This run uses the IHP SG13G2 PDK with a modified .lib file. The gates' delay, capacitance and power values were changed, so the results differ from those of the original IHP SG13G2. The other PDK files (.lef, .gds, wire RC) are unchanged.

### src/rtl/fifo_stream_drain.sv
// Read-side drain stage for a synchronous FIFO with one-cycle registered read data.
// Issues FIFO reads, absorbs the read latency in a 3-entry buffer and presents
// words on a valid/ready stream at up to one word per clock.
module fifo_stream_drain #(
  parameter int unsigned DATA_W = 8,
  parameter int unsigned CNT_W  = 16
) (
  input  logic              clk,
  input  logic              rst_n,
  input  logic              drain_en,
  input  logic              fifo_empty,
  input  logic [DATA_W-1:0] fifo_data_out,
  output logic              fifo_rd_en,
  output logic              m_valid,
  input  logic              m_ready,
  output logic [DATA_W-1:0] m_data,
  output logic [1:0]        buf_occ,
  output logic [CNT_W-1:0]  xfer_cnt
);

  localparam int unsigned DEPTH = 3;
  localparam int unsigned PTR_W = 2;

  logic [DATA_W-1:0] buf_mem [DEPTH];
  logic [PTR_W-1:0]  wr_ptr;
  logic [PTR_W-1:0]  rd_ptr;
  logic [1:0]        occ;
  logic              inflight;
  logic              cap;
  logic              pop;

  // Pointers count 0,1,2,0 around the 3-entry buffer.
  function automatic logic [PTR_W-1:0] ptr_next(input logic [PTR_W-1:0] p);
    return (p == PTR_W'(DEPTH - 1)) ? PTR_W'(0) : p + PTR_W'(1);
  endfunction

  // Read only when a slot is reserved for every word in flight; independent of m_ready.
  assign fifo_rd_en = rst_n && drain_en && !fifo_empty &&
                      ((3'(occ) + 3'(inflight)) < 3'(DEPTH));

  assign cap     = inflight;
  assign m_valid = (occ != 2'd0);
  assign pop     = m_valid && m_ready;
  assign m_data  = buf_mem[rd_ptr];
  assign buf_occ = occ;

  // Buffer storage, pointers, occupancy and transfer counter.
  always_ff @(posedge clk) begin
    if (!rst_n) begin
      wr_ptr     <= '0;
      rd_ptr     <= '0;
      occ        <= '0;
      inflight   <= 1'b0;
      xfer_cnt   <= '0;
      buf_mem[0] <= '0;
      buf_mem[1] <= '0;
      buf_mem[2] <= '0;
    end else begin
      inflight <= fifo_rd_en;
      if (cap) begin
        buf_mem[wr_ptr] <= fifo_data_out;
        wr_ptr          <= ptr_next(wr_ptr);
      end
      if (pop) begin
        rd_ptr   <= ptr_next(rd_ptr);
        xfer_cnt <= xfer_cnt + CNT_W'(1);
      end
      case ({cap, pop})
        2'b10:   occ <= occ + 2'd1;
        2'b01:   occ <= occ - 2'd1;
        default: occ <= occ;
      endcase
    end
  end

endmodule

### config.mk
export PLATFORM = ihp-sg13g2
export DESIGN_NAME = fifo_stream_drain
export DESIGN_NICKNAME = d
export VERILOG_FILES = /design/src/rtl/fifo_stream_drain.sv
export SDC_FILE = /design/constraint.sdc
export NUM_CORES = 1
export LEC_CHECK = 0
export BUFFER_PORTS_ARGS = -buffer_cell sg13g2_buf_2
export CAP_MARGIN = 20
export CORE_MARGIN = 24
export CORE_UTILIZATION = 23
export DETAILED_ROUTE_END_ITERATION = 6
export LIB_FILES = /design/modified/sg13g2_stdcell_typ_1p20V_25C.lib
export SYNTH_ARGS = -nofsm -noshare
export SYNTH_HDL_FRONTEND = slang
export SYNTH_SLANG_ARGS = --single-unit
### constraint.sdc
create_clock -name clk -period 2.4 [get_ports clk]
set_clock_uncertainty 0.15 [all_clocks]
set_input_delay 0.12 -clock clk [delete_from_list [all_inputs] [get_ports clk]]
set_output_delay 0.12 -clock clk [all_outputs]
set_load 0.03 [all_outputs]
### ihp-sg13g2_excerpts/config.mk
# From ihp-sg13g2/config.mk (excerpt)
# The design's config.mk overrides what is set with ?=.
export DONT_USE_CELLS += \
sg13g2_lgcp_1 \
sg13g2_sighold \
sg13g2_slgcp_1 \
sg13g2_dfrbp_2
export IO_PLACER_V ?= Metal2
export IO_PLACER_H ?= Metal3
export MIN_ROUTING_LAYER    ?= Metal2
export MAX_ROUTING_LAYER    ?= Metal5
### ihp-sg13g2_excerpts/tech.lef
# From ihp-sg13g2/lef/sg13g2_tech.lef (excerpt)
LAYER Metal2
  TYPE ROUTING ;
  DIRECTION VERTICAL ;
  PITCH 0.48 ;
  WIDTH 0.20 ;
END Metal2
LAYER Metal3
  TYPE ROUTING ;
  DIRECTION HORIZONTAL ;
  PITCH 0.42 ;
  WIDTH 0.20 ;
END Metal3
LAYER Metal4
  TYPE ROUTING ;
  DIRECTION VERTICAL ;
  PITCH 0.48 ;
  WIDTH 0.20 ;
END Metal4
LAYER Metal5
  TYPE ROUTING ;
  DIRECTION HORIZONTAL ;
  PITCH 0.42 ;
  WIDTH 0.20 ;
END Metal5
# From ihp-sg13g2/lef/sg13g2_stdcell.lef (excerpt)
SITE CoreSite
  CLASS CORE ;
  SIZE 0.48 BY 3.78 ;
END CoreSite
### ihp-sg13g2_excerpts/setRC.tcl
# From ihp-sg13g2/setRC.tcl (excerpt)
# kohm/um and pF/um, for estimates until the routed wires are extracted.
set_layer_rc -layer Metal2 -resistance 2.53519E-03 -capacitance 1.69121E-04
set_layer_rc -layer Metal3 -resistance 1.54329E-03 -capacitance 1.82832E-04
set_layer_rc -layer Metal4 -resistance 6.31424E-04 -capacitance 1.66454E-04
set_layer_rc -layer Metal5 -resistance 6.84051E-04 -capacitance 8.57431E-05
set_wire_rc -signal -resistance 2.07259E-03 -capacitance 1.73072E-04
set_wire_rc -clock -resistance 2.48603E-03 -capacitance 1.44812E-04
### ihp-sg13g2_excerpts/modified/cells.lib
/* modified .lib (not the original values) */
/* An excerpt, not the whole library; the values are the modified ones that the flow read. It holds,
   for a selection of cell families, the type with the most total area after synthesis of run 1.
   Some cells of the worst setup path after layout of run 1 are included. Some of that path's arcs
   have their delay table, with only the index points near the path's slews and loads. The other
   tables are samples, cut to their first index points. Other cells, attributes and tables are
   omitted. */
/* /design/modified/sg13g2_stdcell_typ_1p20V_25C.lib (modified) */
library (sg13g2_stdcell_typ_1p20V_25C) {
  delay_model : table_lookup;
  capacitive_load_unit (1,pf);
  leakage_power_unit : "1pW";
  time_unit : "1ns";
  voltage_unit : "1V";
  nom_voltage : 1.2;
  power_lut_template (POWER_7x7ds1) {
    variable_1 : input_transition_time;
    variable_2 : total_output_net_capacitance;
  }
  lu_table_template (TIMING_DELAY_7x7ds1) {
    variable_1 : input_net_transition;
    variable_2 : total_output_net_capacitance;
  }
  power_lut_template (passive_POWER_7x1ds1) {
    variable_1 : input_transition_time;
  }
  cell (sg13g2_a21oi_1) {
    area : 9.072;
    cell_leakage_power : 70.9757;
    pin (Y) {
      direction : "output";
      function : "!((A1*A2)+B1)";
      max_capacitance : 0.3;
    }
    pin (A1) {
      direction : "input";
      capacitance : 0.00277281;
    }
    pin (A2) {
      direction : "input";
      capacitance : 0.00280553;
    }
    pin (B1) {
      direction : "input";
      capacitance : 0.00264803;
    }
  }
  cell (sg13g2_a21oi_2) {
    area : 14.5152;
    pin (Y) {
      direction : "output";
      function : "!((A1*A2)+B1)";
      max_capacitance : 0.6;
      timing () {
        related_pin : "A2";
        timing_sense : negative_unate;
        timing_type : combinational;
        cell_rise (TIMING_DELAY_7x7ds1) {
          index_1 ("0.0186, 0.0966");
          index_2 ("0.001, 0.0468, 0.078");
          values ( \
            "0.0719035, 0.261869, 0.389235", \
            "0.110754, 0.308587, 0.436131" \
          );
        }
      }
    }
    pin (A1) {
      direction : "input";
      capacitance : 0.005348;
    }
    pin (A2) {
      direction : "input";
      capacitance : 0.00559386;
    }
    pin (B1) {
      direction : "input";
      capacitance : 0.0051889;
    }
  }
  cell (sg13g2_and4_1) {
    area : 14.5152;
    cell_leakage_power : 129.123;
    pin (X) {
      direction : "output";
      function : "(A*B*C*D)";
      max_capacitance : 0.3;
      timing () {
        related_pin : "A";
        timing_sense : positive_unate;
        timing_type : combinational;
        cell_rise (TIMING_DELAY_7x7ds1) {
          index_1 ("0.0186, 0.0966, 0.174");
          index_2 ("0.001, 0.0234");
          values ( \
            "0.0898886, 0.155354", \
            "0.113649, 0.179656", \
            "0.133056, 0.199787" \
          );
        }
      }
    }
    pin (A) {
      direction : "input";
      capacitance : 0.00232237;
    }
    pin (B) {
      direction : "input";
      capacitance : 0.00244587;
    }
    pin (C) {
      direction : "input";
      capacitance : 0.00244137;
    }
    pin (D) {
      direction : "input";
      capacitance : 0.00244917;
    }
  }
  cell (sg13g2_buf_1) {
    area : 7.2576;
    cell_leakage_power : 82.7377;
    pin (X) {
      direction : "output";
      function : "A";
      max_capacitance : 0.3;
      timing () {
        related_pin : "A";
        timing_sense : positive_unate;
        timing_type : combinational;
        cell_rise (TIMING_DELAY_7x7ds1) {
          index_1 ("0.0186, 0.0966");
          index_2 ("0.001, 0.0234");
          values ( \
            "0.0412517, 0.0957114", \
            "0.0688687, 0.123859" \
          );
        }
      }
    }
    pin (A) {
      direction : "input";
      capacitance : 0.00224076;
    }
  }
  cell (sg13g2_dfrbpq_1) {
    area : 48.9888;
    cell_leakage_power : 387.992;
    pin (Q) {
      direction : "output";
      function : "IQ";
      max_capacitance : 0.3;
      timing () {
        related_pin : "CLK";
        timing_sense : non_unate;
        timing_type : rising_edge;
        cell_rise (TIMING_DELAY_7x7ds1) {
          index_1 ("0.0186, 0.0966");
          index_2 ("0.001, 0.0234, 0.039");
          values ( \
            "0.178196, 0.252574, 0.301954", \
            "0.221027, 0.29606, 0.345573" \
          );
        }
      }
    }
    pin (CLK) {
      direction : "input";
      capacitance : 0.00360058;
      internal_power () {
        rise_power (passive_POWER_7x1ds1) {
          index_1 ("0.0186, 0.0966");
          values ( \
            "0.0109363, 0.0105539" \
          );
        }
      }
    }
    pin (D) {
      direction : "input";
      capacitance : 0.00184551;
    }
    pin (RESET_B) {
      direction : "input";
      capacitance : 0.00661266;
    }
    ff (IQ,IQN) {
      clear : "RESET_B'";
      clocked_on : "CLK";
      next_state : "D";
    }
  }
  cell (sg13g2_inv_1) {
    area : 5.4432;
    cell_leakage_power : 77.4939;
    pin (Y) {
      direction : "output";
      function : "!(A)";
      max_capacitance : 0.3;
      timing () {
        related_pin : "A";
        timing_sense : negative_unate;
        timing_type : combinational;
        cell_rise (TIMING_DELAY_7x7ds1) {
          index_1 ("0.0186, 0.0966, 0.174");
          index_2 ("0.001, 0.0234, 0.039");
          values ( \
            "0.0158348, 0.0653706, 0.0986655", \
            "0.0306717, 0.0980818, 0.132703", \
            "0.0380837, 0.123993, 0.162652" \
          );
        }
      }
    }
    pin (A) {
      direction : "input";
      capacitance : 0.00272408;
    }
  }
  cell (sg13g2_mux4_1) {
    area : 38.1024;
    cell_leakage_power : 427.777;
    pin (X) {
      direction : "output";
      function : "(A0*(!S0*!S1))+(A1*(S0*!S1))+(A2*(!S0*S1))+(A3*(S0*S1))";
      max_capacitance : 0.3;
      timing () {
        related_pin : "A0";
        timing_sense : positive_unate;
        timing_type : combinational;
        cell_rise (TIMING_DELAY_7x7ds1) {
          index_1 ("0.0186, 0.0966, 0.174");
          index_2 ("0.001, 0.0234, 0.039");
          values ( \
            "0.151242, 0.238893, 0.288356", \
            "0.187491, 0.275289, 0.324772", \
            "0.217803, 0.306645, 0.35615" \
          );
        }
      }
    }
    pin (A0) {
      direction : "input";
      capacitance : 0.00294934;
    }
    pin (A1) {
      direction : "input";
      capacitance : 0.00292532;
    }
    pin (A2) {
      direction : "input";
      capacitance : 0.00294791;
    }
    pin (A3) {
      direction : "input";
      capacitance : 0.00301338;
    }
    pin (S0) {
      direction : "input";
      capacitance : 0.00874371;
    }
    pin (S1) {
      direction : "input";
      capacitance : 0.00531913;
    }
  }
  cell (sg13g2_nand2_1) {
    area : 7.2576;
    cell_leakage_power : 49.5598;
    pin (Y) {
      direction : "output";
      function : "!(A*B)";
      max_capacitance : 0.3;
      internal_power () {
        related_pin : "B";
        rise_power (POWER_7x7ds1) {
          index_1 ("0.0186, 0.0966");
          index_2 ("0.001, 0.0234");
          values ( \
            "0.00191815, 0.00206323", \
            "0.00176814, 0.00192937" \
          );
        }
      }
    }
    pin (A) {
      direction : "input";
      capacitance : 0.00349198;
    }
    pin (B) {
      direction : "input";
      capacitance : 0.00360353;
    }
  }
  cell (sg13g2_nand4_1) {
    area : 10.8864;
    pin (Y) {
      direction : "output";
      function : "!(A*B*C*D)";
      max_capacitance : 0.3;
      timing () {
        related_pin : "B";
        timing_sense : negative_unate;
        timing_type : combinational;
        cell_fall (TIMING_DELAY_7x7ds1) {
          index_1 ("0.0186, 0.0966, 0.174");
          index_2 ("0.0234, 0.039");
          values ( \
            "0.254182, 0.378963", \
            "0.28685, 0.412242", \
            "0.317827, 0.444142" \
          );
        }
      }
    }
    pin (A) {
      direction : "input";
      capacitance : 0.00347395;
    }
    pin (B) {
      direction : "input";
      capacitance : 0.00364251;
    }
    pin (C) {
      direction : "input";
      capacitance : 0.00366517;
    }
    pin (D) {
      direction : "input";
      capacitance : 0.0036292;
    }
  }
  cell (sg13g2_nor2_1) {
    area : 7.2576;
    cell_leakage_power : 56.388;
    pin (Y) {
      direction : "output";
      function : "!(A+B)";
      max_capacitance : 0.3;
      timing () {
        related_pin : "A";
        timing_sense : negative_unate;
        timing_type : combinational;
        cell_rise (TIMING_DELAY_7x7ds1) {
          index_1 ("0.0186, 0.0966, 0.174");
          index_2 ("0.001, 0.0234");
          values ( \
            "0.0369142, 0.152167", \
            "0.0577373, 0.179555", \
            "0.0690518, 0.203452" \
          );
        }
      }
    }
    pin (A) {
      direction : "input";
      capacitance : 0.00297987;
    }
    pin (B) {
      direction : "input";
      capacitance : 0.00286068;
    }
  }
  cell (sg13g2_o21ai_1) {
    area : 9.072;
    cell_leakage_power : 103.845;
    pin (Y) {
      direction : "output";
      function : "!((A1+A2)*B1)";
      max_capacitance : 0.3;
      timing () {
        related_pin : "A1";
        timing_sense : negative_unate;
        timing_type : combinational;
        cell_rise (TIMING_DELAY_7x7ds1) {
          index_1 ("0.0186, 0.0966");
          index_2 ("0.001, 0.0234, 0.039");
          values ( \
            "0.0882308, 0.295188, 0.436899", \
            "0.12586, 0.337962, 0.480047" \
          );
        }
      }
      internal_power () {
        related_pin : "B1";
        rise_power (POWER_7x7ds1) {
          index_1 ("0.0186, 0.0966, 0.174");
          index_2 ("0.001, 0.0234, 0.039");
          values ( \
            "0.00226124, 0.00294696, 0.00293678", \
            "0.00205646, 0.00263182, 0.00268385", \
            "0.00225444, 0.00243867, 0.00262073" \
          );
        }
      }
    }
    pin (A1) {
      direction : "input";
      capacitance : 0.00310183;
    }
    pin (A2) {
      direction : "input";
      capacitance : 0.00307335;
    }
    pin (B1) {
      direction : "input";
      capacitance : 0.00295286;
    }
  }
  cell (sg13g2_or3_1) {
    area : 12.7008;
    cell_leakage_power : 110.95;
    pin (X) {
      direction : "output";
      function : "(A+B+C)";
      max_capacitance : 0.3;
      timing () {
        related_pin : "B";
        timing_sense : positive_unate;
        timing_type : combinational;
        cell_fall (TIMING_DELAY_7x7ds1) {
          index_1 ("0.0186, 0.0966, 0.174, 0.3294");
          index_2 ("0.001, 0.0234, 0.039");
          values ( \
            "0.175507, 0.278239, 0.330078", \
            "0.214093, 0.317192, 0.36959", \
            "0.242722, 0.347988, 0.400732", \
            "0.28653, 0.396355, 0.449787" \
          );
        }
      }
    }
    pin (A) {
      direction : "input";
      capacitance : 0.00303525;
    }
    pin (B) {
      direction : "input";
      capacitance : 0.00295733;
    }
    pin (C) {
      direction : "input";
      capacitance : 0.0028116;
    }
  }
  cell (sg13g2_tiehi) {
    area : 7.2576;
    cell_leakage_power : 58.6468;
    pin (L_HI) {
      direction : "output";
      function : "1";
    }
  }
  cell (sg13g2_xnor2_1) {
    area : 14.5152;
    cell_leakage_power : 214.244;
    pin (Y) {
      direction : "output";
      function : "!(A^B)";
      max_capacitance : 0.3;
      timing () {
        related_pin : "A";
        timing_sense : non_unate;
        timing_type : combinational;
        cell_rise (TIMING_DELAY_7x7ds1) {
          index_1 ("0.0186, 0.0966, 0.174");
          index_2 ("0.001, 0.0234");
          values ( \
            "0.0440608, 0.150996", \
            "0.0663696, 0.177052", \
            "0.0802282, 0.199557" \
          );
        }
      }
    }
    pin (A) {
      direction : "input";
      capacitance : 0.00646506;
    }
    pin (B) {
      direction : "input";
      capacitance : 0.00585156;
    }
  }
}
Results with the modified .lib:
# [The excerpt's cells in the synthesized netlist of run 1]
[synth_cells_by_type] cell_type="dfrbpq_1" n=57 total_area_um2=2792.4
[synth_cells_by_type] cell_type="o21ai_1" n=39 total_area_um2=353.8
[synth_cells_by_type] cell_type="nand2_1" n=47 total_area_um2=341.1
[synth_cells_by_type] cell_type="mux4_1" n=8 total_area_um2=304.8
[synth_cells_by_type] cell_type="xnor2_1" n=10 total_area_um2=145.2
[synth_cells_by_type] cell_type="nor2_1" n=18 total_area_um2=130.6
[synth_cells_by_type] cell_type="buf_1" n=15 total_area_um2=108.9
[synth_cells_by_type] cell_type="inv_1" n=19 total_area_um2=103.4
[synth_cells_by_type] cell_type="a21oi_1" n=8 total_area_um2=72.6
[synth_cells_by_type] cell_type="and4_1" n=5 total_area_um2=72.6
[synth_cells_by_type] cell_type="nand4_1" n=6 total_area_um2=65.3
[synth_cells_by_type] cell_type="or3_1" n=3 total_area_um2=38.1
[synth_cells_by_type] cell_type="a21oi_2" n=2 total_area_um2=29.0
[synth_cells_by_type] cell_type="tiehi" n=1 total_area_um2=7.3
[synth_cells_by_type] cell_type="types not in the excerpt (14)" n=38 total_area_um2=406.4
[synth_cells_by_type] cell_type="total" n=276 total_area_um2=4971.5

# [Worst setup path after layout of run 1, arc by arc]
# Extracted parasitics: loads include the wires, and delays are computed at the effective capacitance, not at the whole load.
[layout_path_start] kind="reg2reg" launch_clock_arrival_ns=0.2278
[layout_path_arcs] cell_type="dfrbpq_1" arc="CLK->Q" edge_in_out="rise->rise" wire_delay_in_ns=0.0000 in_slew_ns=0.0208 load_pF=0.0258 arc_delay_ns=0.2614 out_arrival_ns=0.4892
[layout_path_arcs] cell_type="nand4_1" arc="B->Y" edge_in_out="rise->fall" wire_delay_in_ns=0.0002 in_slew_ns=0.1262 load_pF=0.0261 arc_delay_ns=0.3201 out_arrival_ns=0.8095
[layout_path_arcs] cell_type="or3_1" arc="B->X" edge_in_out="fall->fall" wire_delay_in_ns=0.0004 in_slew_ns=0.3154 load_pF=0.0326 arc_delay_ns=0.4230 out_arrival_ns=1.2328
[layout_path_arcs] cell_type="or3_1" arc="B->X" edge_in_out="fall->fall" wire_delay_in_ns=0.0008 in_slew_ns=0.1686 load_pF=0.0059 arc_delay_ns=0.2639 out_arrival_ns=1.4975
[layout_path_arcs] cell_type="a21oi_2" arc="A2->Y" edge_in_out="fall->rise" wire_delay_in_ns=0.0000 in_slew_ns=0.0594 load_pF=0.0035 arc_delay_ns=0.1028 out_arrival_ns=1.6004
[layout_path_end] t_arrival_ns=1.6004 t_required_ns=2.3277 setup_slack_ns=0.7273

Results with the modified .lib:
==> results of run 1 <==
[cells by family (layout without fill, tap and decap cells)]
kind of cell	after synthesis	in the layout	share of synthesized area [%]
xor gates and xnor gates	11	11	3.212
muxes	9	9	6.496
DFF	57	57	56.17
buffers and inverters	38	113	5.182
other	1	57	0.1460
AOI/OAI and AO/OA	50	50	9.416
and+or+nand+nor	110	110	19.38
[worst min-delay path, delay by kind of cell]
family	cells	cell delay, ps
xor gates and xnor gates	1	70
buffers and inverters	1	60
and+or+nand+nor	2	100
[per-layer routing]
metal	GRT usage (%)	vias up	part of all wire, %
Metal5	0	-	0
Metal2	8.835	922	55
Metal1	-	1192	-
Metal4	0.02298	0	1.4
Metal3	5.570	28	43
[final cells by class]
class,instances,area [µm²]
Sequential cell,57,2792
Clock buffer,24,851.0
Tie cell,57,413.7
Inverter,20,110.7
Multi-Input combinational cell,180,1914
Timing Repair Buffer,69,673.1
Fill cell,1376,14340
[where the power goes]
part           internal (µW)  switching [µW]
clock network           1200             406
logic                   39.7            48.7
registers               1290            7.59
total                   2530             462
[metrics by stage]
stage | utilization (%) | area, µm² | setup WS (ps)
floorplan | - | 5378 | 818.6
global placement | 27.13 | 5724 | 768.7
detailed placement | 27.13 | 5724 | 737.6
CTS | 32.02 | 6755 | 719.9
global route | 32.02 | 6755 | 587.5
finish | 32.02 | 6755 | 727.3
[flip-flops by register name, summed over array words and instances, names as in the netlist, named ones only]
name	count
xfer_cnt	16
buf_mem	32
wr_ptr	2
buf_occ	2
rd_ptr	2
cap	1
[final timing paths]
| path | endpoint | startpoint | depth (start not counted) | slack [ps] |
|---|---|---|---|---|
| setup / recovery | xfer_cnt[11] | xfer_cnt[1] | 4 | 730 |
| hold / removal | xfer_cnt[2] | m_ready | 4 | 20 |
| setup reg to reg | xfer_cnt[11] | xfer_cnt[1] | 4 | 730 |
| hold reg to reg | buf_mem[3][0] | buf_mem[3][0] | 2 | 190 |
[cell usage in the layout (no fill, tap or decap), drive strengths merged, types with 6 or more instances in the layout]
cell type,synthesis,routed
nor2,18,18
nand4,6,6
nand2,47,47
dfrbpq,57,57
inv,20,20
buf,18,82
xnor2,10,10
o21ai,39,39
a21oi,10,10
dlygate4sd3,0,11
tiehi,1,57
mux4,8,8
nand3,15,15
==> impl_metrics.yaml, run 1 <==
setup_path:
  slowest_stage: "or3_1"
  cp_max_fo: 7
  critPathMaxStageDelay_ps: 420
  critPathKind: "reg -> reg"
  crit_path_end_kind: "flop"
  required_ps: 2330
  crit_top_cell: "or3_1"
  cp.arrival_ps: 1600
  crit_family: "simple AND/OR/NAND/NOR gates"
  cp-start-kind: "flop"
  crit_buf_inv: 0
  cp_cell_sequence: "nand4_1 > or3_1 > or3_1 > a21oi_2"
cts:
  cts_buffers: 17
  cts-root-buf: "buf_8"
  cts_resized: 0
  cts.sinks: 57
  clock_latency_ps: 230
  hold_buffers: 11
  cts_setup_buffers: 0
  clkTransAtPathRegs_ps: 20
  cts_htree_levels: 4
  cts_tree: "built"
  clockBufferDepth: 2
die:
  core_um2: 21100
  pin_count: 41
  die_width_um: 195.0
  die_h_um: 195.0
  taps: 0
  fp.dieArea_um2: 38030
  row_count: 38
  start_util_pct: 23.56
sta:
  drv_fanout: 1
  max-slew-margin-rel_pct: 78.81
  fmax_ghz: 0.5978
  whs_ps: 17.83
  setup-violations-final: 0
  tightest_slew_ps: 531.3
  setup-tns-final_ps: 0
  fin_crit_ps: 1673
  min_period_over_period_pct: 69.70
  finalHoldViolations: 0
  rsz0062_at_grt: "no"
  slew_violations: 0
synth:
  avgSynthCellArea_um2: 18.01
  netlist_instances: 276
  synth_seq_area_share_pct: 56.17
  yosysTopAreaCellShare_pct: 56.17
  synthFlopType: "dfrbpq_1"
  post-synth-top-count-cell: "dfrbpq_1"
  ys_types: 28
  synth_top_cell_by_area: "dfrbpq_1"
  ys_ff_latch: 57
  synth.top_cells.by_area: "dfrbpq_1 56%, o21ai_1 7.1%, nand2_1 6.9%, mux4_1 6.1%, xnor2_1 2.9%"
  synth_commonest_cells: "57 x dfrbpq_1, 47 x nand2_1, 39 x o21ai_1"
  yosysWarnings: 1
  synthesis.area_um2: 4971
run:
  drv_cap: 0
global_route:
  grt_max_degree: 17
  track_usage_pct: 3.518
  grt_pass1_vias: 2293
  overflow: 0
  antenna_found_initial: 0
  grt_pass1_wl_um: 14960
routing:
  vias: 2142
  first_pass_iters: 4
  wl_um: 9460
  via_per_inst: 5.263
  metal2_length_um: 5215
  drt_iter0_markers: 108
  dr_wl_metal3_um: 4111
  drc: 0
  wl_per_cell_um: 23.24
  drtAntennaViolNets: 0
  wl_metal4_um: 133
placement:
  gp_congestion: 0.4983
  dp_cells: 372
  port-buffer-count: 40
  place_hpwl_um: 7130
min_path:
  hold_path_class: "in -> reg"
status:
  status: "finished with violations"
  violations: "max-fanout violations"
power_and_ir_drop:
  ir_drop_mv: 6.197
  p_leak_uw: 0.9260
  finalPower_uw: 2997
  p_per_area_nw_per_um2: 443.6
layout:
  diodes: 0
  syn2layout_area_growth_pct: 35.88
  layout-drive-gt1-share_pct: 16.95
  fin_cells: 407
  fin_nets: 415
Note: power is estimated with default switching activity, not from simulation.
==> inputs of run 2 (changes only) <==
==> constraint.sdc (replaced) <==
create_clock -name clk -period 1.7 [get_ports clk]
set_clock_uncertainty 0.15 [all_clocks]
set_input_delay 0.085 -clock clk [delete_from_list [all_inputs] [get_ports clk]]
set_output_delay 0.085 -clock clk [all_outputs]
set_load 0.03 [all_outputs]
Results with the modified .lib:
==> run 2 against run 1 <==
  * The run still ends with max-fanout violations unresolved
  * Sequential share of layout area down 0.21 points
  * Setup slack lost 520 ps
  * Global-route usage increased by 0.071 points
  * Die area is the same
  * Final cell count grew 0.74%
  * Largest power group unchanged
  * Critical endpoint is now xfer_cnt[12]
  * Via count grew 0.75%
  * Routed wire length increased by 2.1%
  * Non-clock buffer count is 3 higher
==> impl_metrics.yaml, run 2 (same netlist as run 1, synthesis figures left out) <==
routing:
  via_per_inst: 5.263
  wl_um: 9656
  drt_iter0_markers: 79
  drtAntennaViolNets: 0
  first_pass_iters: 4
  vias: 2158
  wl_per_cell_um: 23.55
  drc: 0
power_and_ir_drop:
  ir_drop_mv: 16.43
  p_leak_uw: 0.9210
  p_per_area_nw_per_um2: 624.3
placement:
  dp_slack_ps: 210.9
  place_hpwl_um: 7329
  gp_congestion: 0.4957
  dp_cells: 374
  port-buffer-count: 40
sta:
  drv_fanout: 1
  min_period_over_period_pct: 87.69
  slew_violations: 0
  rsz0062_at_grt: "no"
  max-slew-margin-rel_pct: 86.75
  fin_crit_ps: 1491
  finalHoldViolations: 0
  worst_slack_ps: 209.3
  whs_ps: 179.0
  fmax_ghz: 0.6708
  tightest_slew_ps: 332.3
  setup-tns-final_ps: 0
  setup-violations-final: 0
layout:
  fin_nets: 418
  layout_common_cells: "57 x dfrbpq_1, 57 x tiehi, 47 x nand2_1"
  fin_cells: 410
  top_regs: "buf_mem x32, xfer_cnt x16"
  syn2layout_area_growth_pct: 36.57
  diodes: 0
  largest-register: "buf_mem"
  largest_reg_flops: 32
  layout-drive-gt1-share_pct: 17.32
global_route:
  gr-max-usage-layer: "Metal2"
  grtUsagemetal4_pct: 0
  overflow: 0
  grt_use_metal3_pct: 6.151
  grt_max_degree: 17
  antenna_found_initial: 0
  metal2_usage_pct: 8.433
  grt_pass1_wl_um: 15250
  grt_pass1_vias: 2368
  track_usage_pct: 3.588
cts:
  cts_buffers: 17
  clock_latency_ps: 230
  cts_setup_buffers: 0
  cts.sinks: 57
  clockBufferDepth: 2
  cts-root-buf: "buf_8"
  cts_htree_levels: 4
  cts_tree: "built"
  clkTransAtPathRegs_ps: 20
setup_path:
  critPathMaxStageDelay_ps: 380
  cp_max_fo: 7
  crit_cells: 4
  reg2reg_depth: 4
  critPathKind: "reg -> reg"
  cp-start-kind: "flop"
  cp.arrival_ps: 1420
  cp_cell_sequence: "nand4_1 > or3_1 > or3_1 > a21oi_2"
  crit_path_end_kind: "flop"
  required_ps: 1630
  crit_buf_inv: 0
  crit_top_cell: "or3_1"
  crit_family: "simple AND/OR/NAND/NOR gates"
  slowest_stage: "or3_1"
die:
  pin_count: 41
  taps: 0
  fp.dieArea_um2: 38030
  die_h_um: 195.0
  die_width_um: 195.0
  start_util_pct: 23.56
  row_count: 38
  core_um2: 21100
min_path:
  hold_path_class: "in -> reg"
  worstHoldPathCells: 4
status:
  violations: "max-fanout violations"
  status: "finished with violations"
run:
  drv_cap: 0
-- run 2: final timing paths --
kind | slack, ps | end | start
max reg2reg | 210 | xfer_cnt[12] | xfer_cnt[1]
max | 210 | xfer_cnt[12] | xfer_cnt[1]
min reg2reg | 180 | buf_mem[3][4] | buf_mem[3][4]
min | 180 | cap | fifo_empty
-- run 2: worst min-delay path: cells and delay by family --
kind | cells | cell delay, ps
buffers and inverters | 3 | 370
AND/OR/NAND/NOR | 1 | 60
-- run 2: power breakdown --
group	internal (µW)	switching [µW]
Sequential	1820	6.84
Combinational	57.3	73.5
Clock	1700	580
Total	3580	660
-- run 2: layer usage --
metal	share of wire, %	wire, µm
Metal2	54	5169
Metal5	0	0
Metal3	46	4430
Metal4	0.58	56
-- run 2: final cells by class --
class / instances / area, µm²
Timing Repair Buffer: 72 / 707.6
Inverter: 20 / 110.7
Fill cell: 1381 / 14310
Multi-Input combinational cell: 180 / 1914
Tie cell: 57 / 413.7
Sequential cell: 57 / 2792
Clock buffer: 24 / 851.0
-- run 2: what timing repair did --
item,4_1_cts,5_1_grt
hold endpoints to repair,35,0
resized for setup,0,0
hold buffers,12,0
-- run 2: through the flow --
step | util (%) | total power (µW) | area (µm²)
after CTS | 32.18 | 4277 | 6789
after floorplan | - | 1913 | 5378
after global placement | 27.22 | 1948 | 5743
final | 32.18 | 4238 | 6789
after detailed placement | 27.22 | 1950 | 5743
after global routing | 32.18 | 4351 | 6789
==> inputs of run 3 (changes only) <==
==> constraint.sdc (replaced) <==
create_clock -name clk -period 1.7 [get_ports clk]
set_clock_uncertainty 0.15 [all_clocks]
set_input_delay 0.085 -clock clk [delete_from_list [all_inputs] [get_ports clk]]
set_output_delay 0.085 -clock clk [all_outputs]
set_load 0.1 [all_outputs]
Results with the modified .lib:
==> run 3 against run 2 <==
  * The run still ends with max-fanout violations unresolved
  * Non-clock buffer count decreased by 1
  * Count of clock-buffer cells in the layout grew 8
  * Flip-flop and latch count unchanged
  * Critical endpoint unchanged
  * Largest cell class unchanged
==> impl_metrics.yaml, run 3 (same netlist as run 1, synthesis figures left out) <==
sta:
  tightest_slew_ps: 359.4
  fin_crit_ps: 1408
  finalHoldViolations: 0
  rsz0062_at_grt: "no"
  fmax_ghz: 0.7102
  min_period_over_period_pct: 82.83
  setup-violations-final: 0
  drv_fanout: 1
  worst_slack_ps: 291.9
  max-slew-margin-rel_pct: 85.67
  setup-tns-final_ps: 0
  slew_violations: 0
routing:
  drt_iter0_markers: 64
  drtAntennaViolNets: 0
  via_per_inst: 5.199
  drc: 0
  wl_per_cell_um: 22.90
  wl_um: 9550
  first_pass_iters: 4
  vias: 2168
die:
  start_util_pct: 23.56
  die_h_um: 195.0
  fp.dieArea_um2: 38030
  pin_count: 41
  row_count: 38
  taps: 0
  die_width_um: 195.0
  core_um2: 21100
setup_path:
  slowest_stage: "or3_1"
  cp_cell_sequence: "nand4_1 > or3_1 > or3_1 > a21oi_2"
  crit_family: "simple AND/OR/NAND/NOR gates"
  cp_max_fo: 7
  crit_top_cell: "or3_1"
  cp-start-kind: "flop"
  crit_path_end_kind: "flop"
  critPathMaxStageDelay_ps: 360
  cp.arrival_ps: 1340
  rrSetupSlack_ps: 290
  crit_buf_inv: 0
  required_ps: 1630
  critPathKind: "reg -> reg"
layout:
  final_common_cell: "tiehi"
  largest_reg_flops: 32
  largest-register: "buf_mem"
  seqCellArea_um2: 2803
  layout-drive-gt1-share_pct: 18.71
  top_regs: "buf_mem x32, xfer_cnt x16"
  layout_common_cells: "57 x tiehi, 51 x dfrbpq_1, 47 x nand2_1"
  multi_input_area_um2: 1916
  num-fill-cells: 1385
  diodes: 0
  fin_nets: 417
  syn2layout_area_growth_pct: 37.85
global_route:
  grt_pass1_wl_um: 15210
  antenna_found_initial: 0
  overflow: 0
  grt_max_degree: 17
  track_usage_pct: 3.566
  grt_pass1_vias: 2354
cts:
  cts-root-buf: "buf_8"
  clkTransAtPathRegs_ps: 20
  cts_htree_levels: 4
  cts_resized: 0
  hold_buffers: 12
  cts_tree: "built"
  clock_latency_ps: 230
  cts_setup_buffers: 0
  clockBufferDepth: 2
  cts_buffers: 17
  cts.sinks: 57
status:
  violations: "max-fanout violations"
  status: "finished with violations"
placement:
  place_hpwl_um: 7459
  port-buffer-count: 40
  gp_congestion: 0.4900
  dp_slack_ps: 289.1
power_and_ir_drop:
  p_leak_uw: 0.9163
  ir_drop_mv: 6.559
  p_per_area_nw_per_um2: 632.0
run:
  drv_cap: 0
min_path:
  hold_path_class: "in -> reg"
run 3: cell count changes in the layout (fill, tap and decap cells not counted):
| cell | previous run | this run |
|---|---|---|
| or2_1 | 2 | 1 |
| dfrbpq_2 | 0 | 6 |
| dfrbpq_1 | 57 | 51 |
| or2_2 | 0 | 1 |
| buf_1 | 18 | 25 |
run 3: worst reg2reg max path, stage delays in order, from the launching register on:
cell and delay, ps:
dfrbpq_2 240, nand4_1 150, or3_1 360, or3_1 260
a21oi_2 100
run 3: worst paths after layout:
check / start / to / cells after the start
setup / recovery: xfer_cnt[1] / xfer_cnt[12] / 4
hold / removal: fifo_empty / cap / 4
setup reg to reg: xfer_cnt[1] / xfer_cnt[12] / 4
hold reg to reg: buf_mem[3][5] / buf_mem[3][5] / 2
run 3: stage by stage:
step / cells / hold slack (ps) / cell area (µm²) / utilization, % / power [µW]
2_1_floorplan: 332 / 29.42 / 5391 / - / 1940
3_3_place_gp: 373 / 91.00 / 5748 / 27.24 / 1975
3_5_place_dp: 373 / 92.18 / 5748 / 27.24 / 1977
4_1_cts: 417 / 171.4 / 6853 / 32.48 / 4371
5_1_grt: 417 / 182.8 / 6853 / 32.48 / 4449
6_report: 417 / 175.5 / 6853 / 32.48 / 4331
run 3: power breakdown:
| part | internal, µW | switching, µW |
|---|---|---|
| combinational | 57.5 | 97.7 |
| clock | 1760 | 588 |
| sequential | 1820 | 7.21 |
| total | 3640 | 693 |
run 3: layer usage:
layer	routed length, µm	share of wire, %	GRT usage (%)
Metal5	0	0	0
Metal4	32	0.34	0
Metal3	4096	43	5.642
Metal2	5422	57	8.984
run 3: layout make-up:
cell class                 instances  area share, %
inverter                          20          1.615
sequential                        57          40.91
tie                               57          6.037
timing repair buffer              71          10.22
clock buffer                      32          13.26
multi-input combinational        180          27.96
